[src/rtl/fb_port_arbiter_if.sv]
`default_nettype none
// ============================================================================
// Module   : fb_port_arbiter_if
// Brief    : Scanout, writer and frame-buffer RAM port bundle for fb_port_arbiter.
// Revision : 1.0 - initial release
// ============================================================================
interface fb_port_arbiter_if #(
  parameter int ADDR_W = 19,
  parameter int DATA_W = 8
);
  logic              sc_req;
  logic [ADDR_W-1:0] sc_addr;
  logic              sc_rvalid;
  logic [DATA_W-1:0] sc_rdata;
  logic              wr_valid;
  logic              wr_ready;
  logic [ADDR_W-1:0] wr_addr;
  logic [DATA_W-1:0] wr_data;
  logic              wr_frame_done;
  logic              mem_en;
  logic              mem_we;
  logic [ADDR_W:0]   mem_addr;
  logic [DATA_W-1:0] mem_wdata;
  logic [DATA_W-1:0] mem_rdata;

  modport slave (
    input  sc_req, sc_addr, wr_valid, wr_addr, wr_data, wr_frame_done, mem_rdata,
    output sc_rvalid, sc_rdata, wr_ready, mem_en, mem_we, mem_addr, mem_wdata
  );

  modport master (
    output sc_req, sc_addr, wr_valid, wr_addr, wr_data, wr_frame_done, mem_rdata,
    input  sc_rvalid, sc_rdata, wr_ready, mem_en, mem_we, mem_addr, mem_wdata
  );
endinterface
`default_nettype wire

[src/rtl/fb_port_arbiter.sv]
`default_nettype none
// ============================================================================
// Module   : fb_port_arbiter
// Brief    : Double-buffered frame-buffer port arbiter; scanout reads win, writes
//            drain from a FIFO. Optional stall counter via macro FB_STATS_EN.
// Revision : 1.0 - initial release
// ============================================================================
module fb_port_arbiter #(
  parameter int ADDR_W     = 19,
  parameter int DATA_W     = 8,
  parameter int FIFO_DEPTH = 16
) (
  input  wire logic        pclk,
  input  wire logic        rst,
  input  wire logic        vsync,
  fb_port_arbiter_if.slave bus,
  output logic             front_bank,
  output logic             swap_pulse,
  output logic [15:0]      stall_cycles
);

  localparam int                 c_PTR_W = $clog2(FIFO_DEPTH);
  localparam logic [c_PTR_W:0]   c_FULL  = (c_PTR_W+1)'(FIFO_DEPTH);
  localparam logic [0:0]         c_ST_RUN  = 1'b0;
  localparam logic [0:0]         c_ST_PEND = 1'b1;

  logic [ADDR_W-1:0]  r_fifo_addr [FIFO_DEPTH];
  logic [DATA_W-1:0]  r_fifo_data [FIFO_DEPTH];
  logic [c_PTR_W-1:0] r_wptr, r_rptr;
  logic [c_PTR_W:0]   r_count;
  logic               w_full, w_empty, w_push, w_pop, w_wr_ready;

  logic               r_mem_en, r_mem_we, r_sc_rvalid;
  logic [ADDR_W:0]    r_mem_addr;
  logic [DATA_W-1:0]  r_mem_wdata;

  logic [0:0]         r_state, w_state_nxt;
  logic               r_vsync_q, w_vs_start, w_in_run, w_swap_go;
  logic               r_front_bank, r_swap_pulse;

  // ---------------- write FIFO ----------------
  assign w_full     = (r_count == c_FULL);
  assign w_empty    = (r_count == '0);
  assign w_wr_ready = !rst && !w_full && w_in_run;
  assign w_push     = bus.wr_valid && w_wr_ready;
  assign w_pop      = !bus.sc_req && !w_empty;

  always_ff @(posedge pclk) begin
    if (w_push) begin
      r_fifo_addr[r_wptr] <= bus.wr_addr;
      r_fifo_data[r_wptr] <= bus.wr_data;
    end
  end

  always_ff @(posedge pclk) begin
    if (rst) begin
      r_wptr  <= '0;
      r_rptr  <= '0;
      r_count <= '0;
    end else begin
      if (w_push) r_wptr <= r_wptr + 1'b1;
      if (w_pop)  r_rptr <= r_rptr + 1'b1;
      case ({w_push, w_pop})
        2'b10:   r_count <= r_count + 1'b1;
        2'b01:   r_count <= r_count - 1'b1;
        default: r_count <= r_count;
      endcase
    end
  end

  // ---------------- RAM port (one grant per cycle, scanout first) ----------------
  always_ff @(posedge pclk) begin
    if (rst) begin
      r_mem_en    <= 1'b0;
      r_mem_we    <= 1'b0;
      r_mem_addr  <= '0;
      r_mem_wdata <= '0;
      r_sc_rvalid <= 1'b0;
    end else begin
      r_mem_en    <= bus.sc_req || w_pop;
      r_mem_we    <= w_pop;
      r_sc_rvalid <= r_mem_en && !r_mem_we;
      if (bus.sc_req) begin
        r_mem_addr <= {r_front_bank, bus.sc_addr};
      end else if (w_pop) begin
        r_mem_addr  <= {~r_front_bank, r_fifo_addr[r_rptr]};
        r_mem_wdata <= r_fifo_data[r_rptr];
      end
    end
  end

  assign bus.mem_en    = r_mem_en;
  assign bus.mem_we    = r_mem_we;
  assign bus.mem_addr  = r_mem_addr;
  assign bus.mem_wdata = r_mem_wdata;
  assign bus.sc_rvalid = r_sc_rvalid;
  assign bus.sc_rdata  = bus.mem_rdata;
  assign bus.wr_ready  = w_wr_ready;

  // ---------------- swap FSM ----------------
  assign w_vs_start = r_vsync_q && !vsync;

  always_ff @(posedge pclk) begin
    if (rst) begin
      r_state   <= c_ST_RUN;
      r_vsync_q <= 1'b1;
    end else begin
      r_state   <= w_state_nxt;
      r_vsync_q <= vsync;
    end
  end

  always_comb begin
    w_state_nxt = r_state;
    case (r_state)
      c_ST_RUN:  if (bus.wr_frame_done) w_state_nxt = c_ST_PEND;
      c_ST_PEND: if (w_swap_go)         w_state_nxt = c_ST_RUN;
      default:                          w_state_nxt = c_ST_RUN;
    endcase
  end

  always_comb begin
    w_in_run  = (r_state == c_ST_RUN);
    w_swap_go = (r_state == c_ST_PEND) && w_vs_start && w_empty && !w_pop;
  end

  // Reads already latched keep their bank bit; the toggle lands the cycle after.
  always_ff @(posedge pclk) begin
    if (rst) begin
      r_front_bank <= 1'b0;
      r_swap_pulse <= 1'b0;
    end else begin
      r_swap_pulse <= w_swap_go;
      if (w_swap_go) r_front_bank <= ~r_front_bank;
    end
  end

  assign front_bank = r_front_bank;
  assign swap_pulse = r_swap_pulse;

`ifdef FB_STATS_EN
  logic [15:0] r_stall_cnt;

  always_ff @(posedge pclk) begin
    if (rst || r_swap_pulse) begin
      r_stall_cnt <= 16'd0;
    end else if (bus.wr_valid && !w_wr_ready && (r_stall_cnt != 16'hFFFF)) begin
      r_stall_cnt <= r_stall_cnt + 16'd1;
    end
  end

  assign stall_cycles = r_stall_cnt;
`else
  assign stall_cycles = 16'd0;
`endif

endmodule
`default_nettype wire

[src/flat_wrapper.sv]
// flat-port wrapper written by rule: the top's interface ports become plain ports
module fb_port_arbiter_flat 
#(
  parameter int ADDR_W     = 19,
  parameter int DATA_W     = 8,
  parameter int FIFO_DEPTH = 16
)
  (pclk, rst, vsync, front_bank, swap_pulse, stall_cycles, bus_sc_req, bus_sc_addr, bus_wr_valid, bus_wr_addr, bus_wr_data, bus_wr_frame_done, bus_mem_rdata, bus_sc_rvalid, bus_sc_rdata, bus_wr_ready, bus_mem_en, bus_mem_we, bus_mem_addr, bus_mem_wdata);
  fb_port_arbiter_if #(.ADDR_W(ADDR_W), .DATA_W(DATA_W)) bus_i ();
  input  wire logic pclk;
  input  wire logic rst;
  input  wire logic vsync;
  output logic front_bank;
  output logic swap_pulse;
  output logic [15:0] stall_cycles;
  input wire logic [$bits(bus_i.sc_req)-1:0] bus_sc_req;
  input wire logic [$bits(bus_i.sc_addr)-1:0] bus_sc_addr;
  input wire logic [$bits(bus_i.wr_valid)-1:0] bus_wr_valid;
  input wire logic [$bits(bus_i.wr_addr)-1:0] bus_wr_addr;
  input wire logic [$bits(bus_i.wr_data)-1:0] bus_wr_data;
  input wire logic [$bits(bus_i.wr_frame_done)-1:0] bus_wr_frame_done;
  input wire logic [$bits(bus_i.mem_rdata)-1:0] bus_mem_rdata;
  output wire logic [$bits(bus_i.sc_rvalid)-1:0] bus_sc_rvalid;
  output wire logic [$bits(bus_i.sc_rdata)-1:0] bus_sc_rdata;
  output wire logic [$bits(bus_i.wr_ready)-1:0] bus_wr_ready;
  output wire logic [$bits(bus_i.mem_en)-1:0] bus_mem_en;
  output wire logic [$bits(bus_i.mem_we)-1:0] bus_mem_we;
  output wire logic [$bits(bus_i.mem_addr)-1:0] bus_mem_addr;
  output wire logic [$bits(bus_i.mem_wdata)-1:0] bus_mem_wdata;
  assign bus_i.sc_req = bus_sc_req;
  assign bus_i.sc_addr = bus_sc_addr;
  assign bus_i.wr_valid = bus_wr_valid;
  assign bus_i.wr_addr = bus_wr_addr;
  assign bus_i.wr_data = bus_wr_data;
  assign bus_i.wr_frame_done = bus_wr_frame_done;
  assign bus_i.mem_rdata = bus_mem_rdata;
  assign bus_sc_rvalid = bus_i.sc_rvalid;
  assign bus_sc_rdata = bus_i.sc_rdata;
  assign bus_wr_ready = bus_i.wr_ready;
  assign bus_mem_en = bus_i.mem_en;
  assign bus_mem_we = bus_i.mem_we;
  assign bus_mem_addr = bus_i.mem_addr;
  assign bus_mem_wdata = bus_i.mem_wdata;
  fb_port_arbiter #(.ADDR_W(ADDR_W), .DATA_W(DATA_W), .FIFO_DEPTH(FIFO_DEPTH)) u_core (.pclk(pclk), .rst(rst), .vsync(vsync), .bus(bus_i), .front_bank(front_bank), .swap_pulse(swap_pulse), .stall_cycles(stall_cycles));
endmodule
[config.mk]
export PLATFORM = ihp-sg13g2
export DESIGN_NAME = fb_port_arbiter_flat
export DESIGN_NICKNAME = d
export VERILOG_FILES = /design/src/rtl/fb_port_arbiter_if.sv /design/src/rtl/fb_port_arbiter.sv /design/src/flat_wrapper.sv
export SDC_FILE = /design/constraint.sdc
export NUM_CORES = 1
export LEC_CHECK = 0
export BUFFER_PORTS_ARGS = -buffer_cell sg13g2_buf_2
export CAP_MARGIN = 30
export CORE_ASPECT_RATIO = 2
export CORE_MARGIN = 17
export CORE_UTILIZATION = 55
export DETAILED_ROUTE_END_ITERATION = 7
export GPL_TIMING_DRIVEN = 0
export PLACE_DENSITY_LB_ADDON = 0.15
export SETUP_SLACK_MARGIN = 0.2
export SYNTH_ARGS = -nofsm -noshare
export SYNTH_HDL_FRONTEND = slang
export SYNTH_SLANG_ARGS = --single-unit
[constraint.sdc]
create_clock -name pclk -period 4.3 [get_ports pclk]
set_clock_uncertainty 0.05 [all_clocks]
set_input_delay 1.075 -clock pclk [delete_from_list [all_inputs] [get_ports pclk]]
set_output_delay 1.075 -clock pclk [all_outputs]
set_load 0.01 [all_outputs]
After elaboration in Yosys (flattened, before gate mapping)
Memory sizes are Yosys's and may differ from the RTL's. A register that Yosys moved wholly into a read port is not among the register bits. Index checks and enable logic that the tools add are counted.

Magnitude comparators: 0. Shift-type cells: 0. Add/subtract/negate cells: 4. Reductions and logical operators: 21. Equality and inequality tests: 3. Mux-type cells: 10. Divide/modulo/power cells: 0. Bitwise logic cells: 3. $mul: 0.

Operators by type and width (count): $mux W20 (2); $pmux W5 S2 (1); $logic_and A1 B1 Y1 (9); $add A4 B1 Y4 const B (2); $mux W4 (2); $logic_not A1 Y1 (7); $add A5 B1 Y5 const B (1); $eq A5 B5 Y1 const B (1); $logic_not A5 Y1 (1); $sub A5 B1 Y5 const B (1); $mux W1 (4); $reduce_bool A2 Y1 (2); $not A1 Y1 (3); $eq A2 B1 Y1 const B (1); $eq A2 B2 Y1 const B (1); $pmux W1 S2 (1); $reduce_and A2 Y1 (1); $logic_or A1 B1 Y1 (1).

Bits in writable memories: 432. ROM bits: 0. Memories: 2. Input port bits: 60. Latch bits: 0. Register bits after elaboration: 40. Output and inout port bits: 58.

Memory list: u_core.r_fifo_addr (words 16, bits a word 19, rd ports 1, clocked after Yosys merged registers in 1, wr ports 1, RTL line fb_port_arbiter.sv:27) `logic [ADDR_W-1:0] r_fifo_addr [FIFO_DEPTH];`; u_core.r_fifo_data (words 16, bits a word 8, rd ports 1, clocked after Yosys merged registers in 1, wr ports 1, RTL line fb_port_arbiter.sv:28) `logic [DATA_W-1:0] r_fifo_data [FIFO_DEPTH];`.

Depth between registers and ports, before layout
Depth in word-level cells: 7. Depth in mapped cells: 10. Mapped depth without buffers: 5.

Least setup slack after synthesis
No wires, ideal clock.

Path type: input port to output port. Start: input port rst. End: output port bus_wr_ready. Required time: 3175 ps. Arrival: 1401 ps. Stages: 4. Setup slack: 1774 ps. Cells stage by stage: buf_16 nor2_2 inv_1 a21oi_1.

Cells in the longest elaborated chain, start to end: 3.

Ends and longest elaborated chain: start, declared (RTL line flat_wrapper.sv:11) `input wire logic rst;`; $logic_not A1 Y1 (RTL line fb_port_arbiter.sv:44) `assign w_wr_ready = !rst && !w_full && w_in_run;`; $logic_and A1 B1 Y1 (2 in series) (RTL line fb_port_arbiter.sv:44); end, declared (RTL line flat_wrapper.sv:25) `output wire logic [$bits(bus_i.wr_ready)-1:0] bus_wr_ready;`.

No other way between the ends.

Final worst setup path
Start: input port rst. End: memory u_core.r_fifo_addr[7][16].

Cells in the longest elaborated chain, start to end: 6.

Ends and longest elaborated chain: $logic_not A1 Y1 (RTL line fb_port_arbiter.sv:44); $logic_and A1 B1 Y1 (2 in series) (RTL line fb_port_arbiter.sv:44); $logic_and A1 B1 Y1 (RTL line fb_port_arbiter.sv:45) `assign w_push = bus.wr_valid && w_wr_ready;`; $mux W1 (RTL line fb_port_arbiter.sv:49) `if (w_push) begin`; $mux W1 (not written as such) (RTL line fb_port_arbiter.sv:50) `r_fifo_addr[r_wptr] <= bus.wr_addr;`; end, declared (RTL line fb_port_arbiter.sv:27).

No other way between the ends.

==> results by group <==
Outcome
  • Status: finished, violations left
  • Failing checks: fanout limit

Pwr
  • Pwr/cell area: 246 mW/mm2
  • Maximum vdd drop: 4.14 mV
  • Leakage: 1.91 uW

Job
  • Maxcap violations: 0

Routing
  • WL final: 90200 um
  • Metal3 wire length: 32100 um
  • WL per Instance: 39.2 um
  • Antenna Nets Post-Route: 0
  • Metal4 wire len: 4490 um
  • Iter 0 DRT Violations: 888
  • Metal2 WL: 53600 um
  • Vias: 14500
  • Drc violations: 0
  • Drt via density: 6.29
  • DR pass1 iterations: 5

Logic synthesis
  • Mean Syn Cell Area: 27.1 um2
  • Cell taking the most area after synthesis: dfrbpq_1
  • Post-synthesis sequential area ratio: 0.568
  • Synth cell types: 36
  • Post-synthesis mux area share: 0.307
  • Share of the synthesized area in the top cell type: 0.568
  • Post-synthesis cell area: 0.0417 mm2
  • Synthesized instance count: 1539
  • Synthesized flop and latch total: 484
  • Largest family of logic cells by synthesized area: multiplexers
  • Area fraction in compound gates after synthesis: 0.0170
  • Simple-Gate Fraction of Synth Area: 0.0338
  • Synth Warn #: 1
  • Synth top area cells: dfrbpq_1, mux2_1, mux4_1
  • Xor and xnor area share after synthesis: 0.00243

STA
  • Pins over their fanout limit: 1
  • RSZ-0062 raised after global routing: no
  • Final Critical Period: 3020 ps
  • Final hold violation count: 0
  • Slew margin rel.: 0.739
  • Worst slew pin tran: 655 ps
  • Achievable Freq: 331 MHz
  • Post-Route Setup TNS: 0 ps
  • Fin crit share: 0.703
  • Final setup viols: 0
  • Hold slack: 202 ps
  • Fin. max-slew vios: 0

Die
  • Die extent in x: 229 um
  • Die Ht: 424 um
  • Die area: 0.0969 mm2
  • Starting density of the core: 0.557
  • Num ports: 118
  • Row count: 102
  • Tapcell count: 0
  • Core area: 0.0750 mm2

Finish
  • Share of layout cells above drive strength 1: 0.125
  • Nets: 2359
  • Util after Layout: 0.673
  • Layout area overhead: 20.9%
  • Antenna diodes: 0
  • Filler Cell Count: 3232
  • Commonest cells after routing, fill and taps aside: dfrbpq_1, tiehi, mux2_1

GRT
  • Number of global-route vias before repair: 14800
  • Largest net degree at the start of global routing: 17
  • Global route overflow: 0
  • GR Util All Layers: 0.122
  • First-pass GRT wire length: 128000 um
  • Initial antenna violation count: 1

CTS
  • Post-CTS sizing: 0
  • Clock Latency Late Sink: 320 ps
  • H-Tree Depth: 4
  • Clock buffer depth: 3
  • Clk sinks: 484
  • Worst-path clk slew: 20 ps
  • TritonCTS clock tree: built
  • CTS Buf Count: 78
  • Post-CTS Setup Bufs: 0
  • Cell at the root of the clock tree: buf_16
  • Hold-fix buffers, CTS: 0

Placement
  • Routability Congestion: 0.497
  • Detailed placement HPWL: 70600 um
  • Buffers on Ports: 64

Critical path
  • Critical path arrival: 3160 ps
  • Reg-to-Reg Start: u_core.r_count[0]
  • Worst Path Max Fanout: 8
  • CP startpoint kind: input port
  • Worst setup EP type: register
  • Crit path launch: rst
  • Crit path kind: input port to register
  • Req. time, crit path: 4440 ps

Hold path
  • Hold path startpoint: u_core.bus.mem_we
  • Worst hold-check path type: register to register
[per-layer routing]
layer	share of wire	track usage
Metal2	0.59	0.342
Metal3	0.36	0.155
Metal4	0.050	0.00946
Metal5	0	0
[report_power, final]
part	switching [uW]	internal (uW)
Sequential	115	6540
Combinational	793	875
Clock	1380	2740
Total	2290	10100
[cell families after synthesis]
| logic type | count (synthesis) |
|---|---|
| AND/OR/NAND/NOR | 163 |
| other | 2 |
| XOR/XNOR | 7 |
| multiplexers | 585 |
| AO/OA/AOI/OAI | 74 |
| flip-flops | 484 |
| buffers and inverters | 224 |
[state kept, by name, indices dropped and copies added, names as in the netlist, named ones only]
register              cells
u_core.bus.mem_addr      20
u_core.r_vsync_q          1
u_core.swap_pulse         1
u_core.r_state            1
u_core.front_bank         1
u_core.bus.mem_we         1
u_core.bus.mem_wdata      8
u_core.r_rptr             4
u_core.bus.sc_rvalid      1
u_core.bus.mem_en         1
u_core.r_fifo_data      128
u_core.r_fifo_addr      304
u_core.r_wptr             4
u_core.r_count            5
[synthesized netlist by cell type, drive strengths merged]
| master | instances |
|---|---|
| o21ai | 23 |
| buf | 195 |
| a21o | 1 |
| nand3 | 10 |
| a21oi | 33 |
| or2 | 2 |
| mux2 | 477 |
| nor2b | 18 |
| nand3b | 1 |
| and3 | 1 |
| nor4 | 4 |
| tiehi | 1 |
| xor2 | 3 |
| mux4 | 108 |
| a22oi | 17 |
| and2 | 1 |
| nand4 | 3 |
| dfrbpq | 484 |
| or4 | 2 |
| inv | 29 |
| xnor2 | 4 |
| nand2 | 21 |
| nor2 | 71 |
| tielo | 1 |
| nor3 | 25 |
| nand2b | 4 |
[through the flow]
step / cell area [um2] / power, uW / setup slack, ps / instances
global route: 50500 / 12700 / 1190 / 2301
CTS: 50500 / 12400 / 1280 / 2301
finish: 50500 / 12400 / 1280 / 2301
floorplan: 45400 / 7820 / 1770 / 2037
global placement: 45900 / 8250 / 1550 / 2101
detailed placement: 46800 / 8350 / 946 / 2219
[critical path, cell delays in order]
cell and delay, ps:
buf_16 60, buf_1 210, nor2_2 140, inv_1 150
nor3_2 150, nor2b_2 170, buf_8 90, buf_1 370
buf_16 190, buf_1 320, mux2_1 240
[area by class of cell]
type	instances	area, um2	area share
buffer	195	2820	0.0559
clock buffer	81	3670	0.0728
clock inverter	1	10.9	0.000216
inverter	29	158	0.00313
multi-input combinational	829	15000	0.298
sequential	484	23700	0.470
tie	500	3630	0.0719
timing repair buffer	182	1440	0.0285
[final timing paths]
| kind | slack, ps | end | cells after the start |
|---|---|---|---|
| min | 200 | u_core.bus.sc_rvalid | 1 |
| max | 1280 | u_core.r_fifo_addr[7][16] | 11 |
| min reg2reg | 200 | u_core.bus.sc_rvalid | 1 |
| max reg2reg | 1930 | u_core.r_fifo_addr[5][14] | 12 |
No activity file was read; power rests on OpenSTA's default activity.
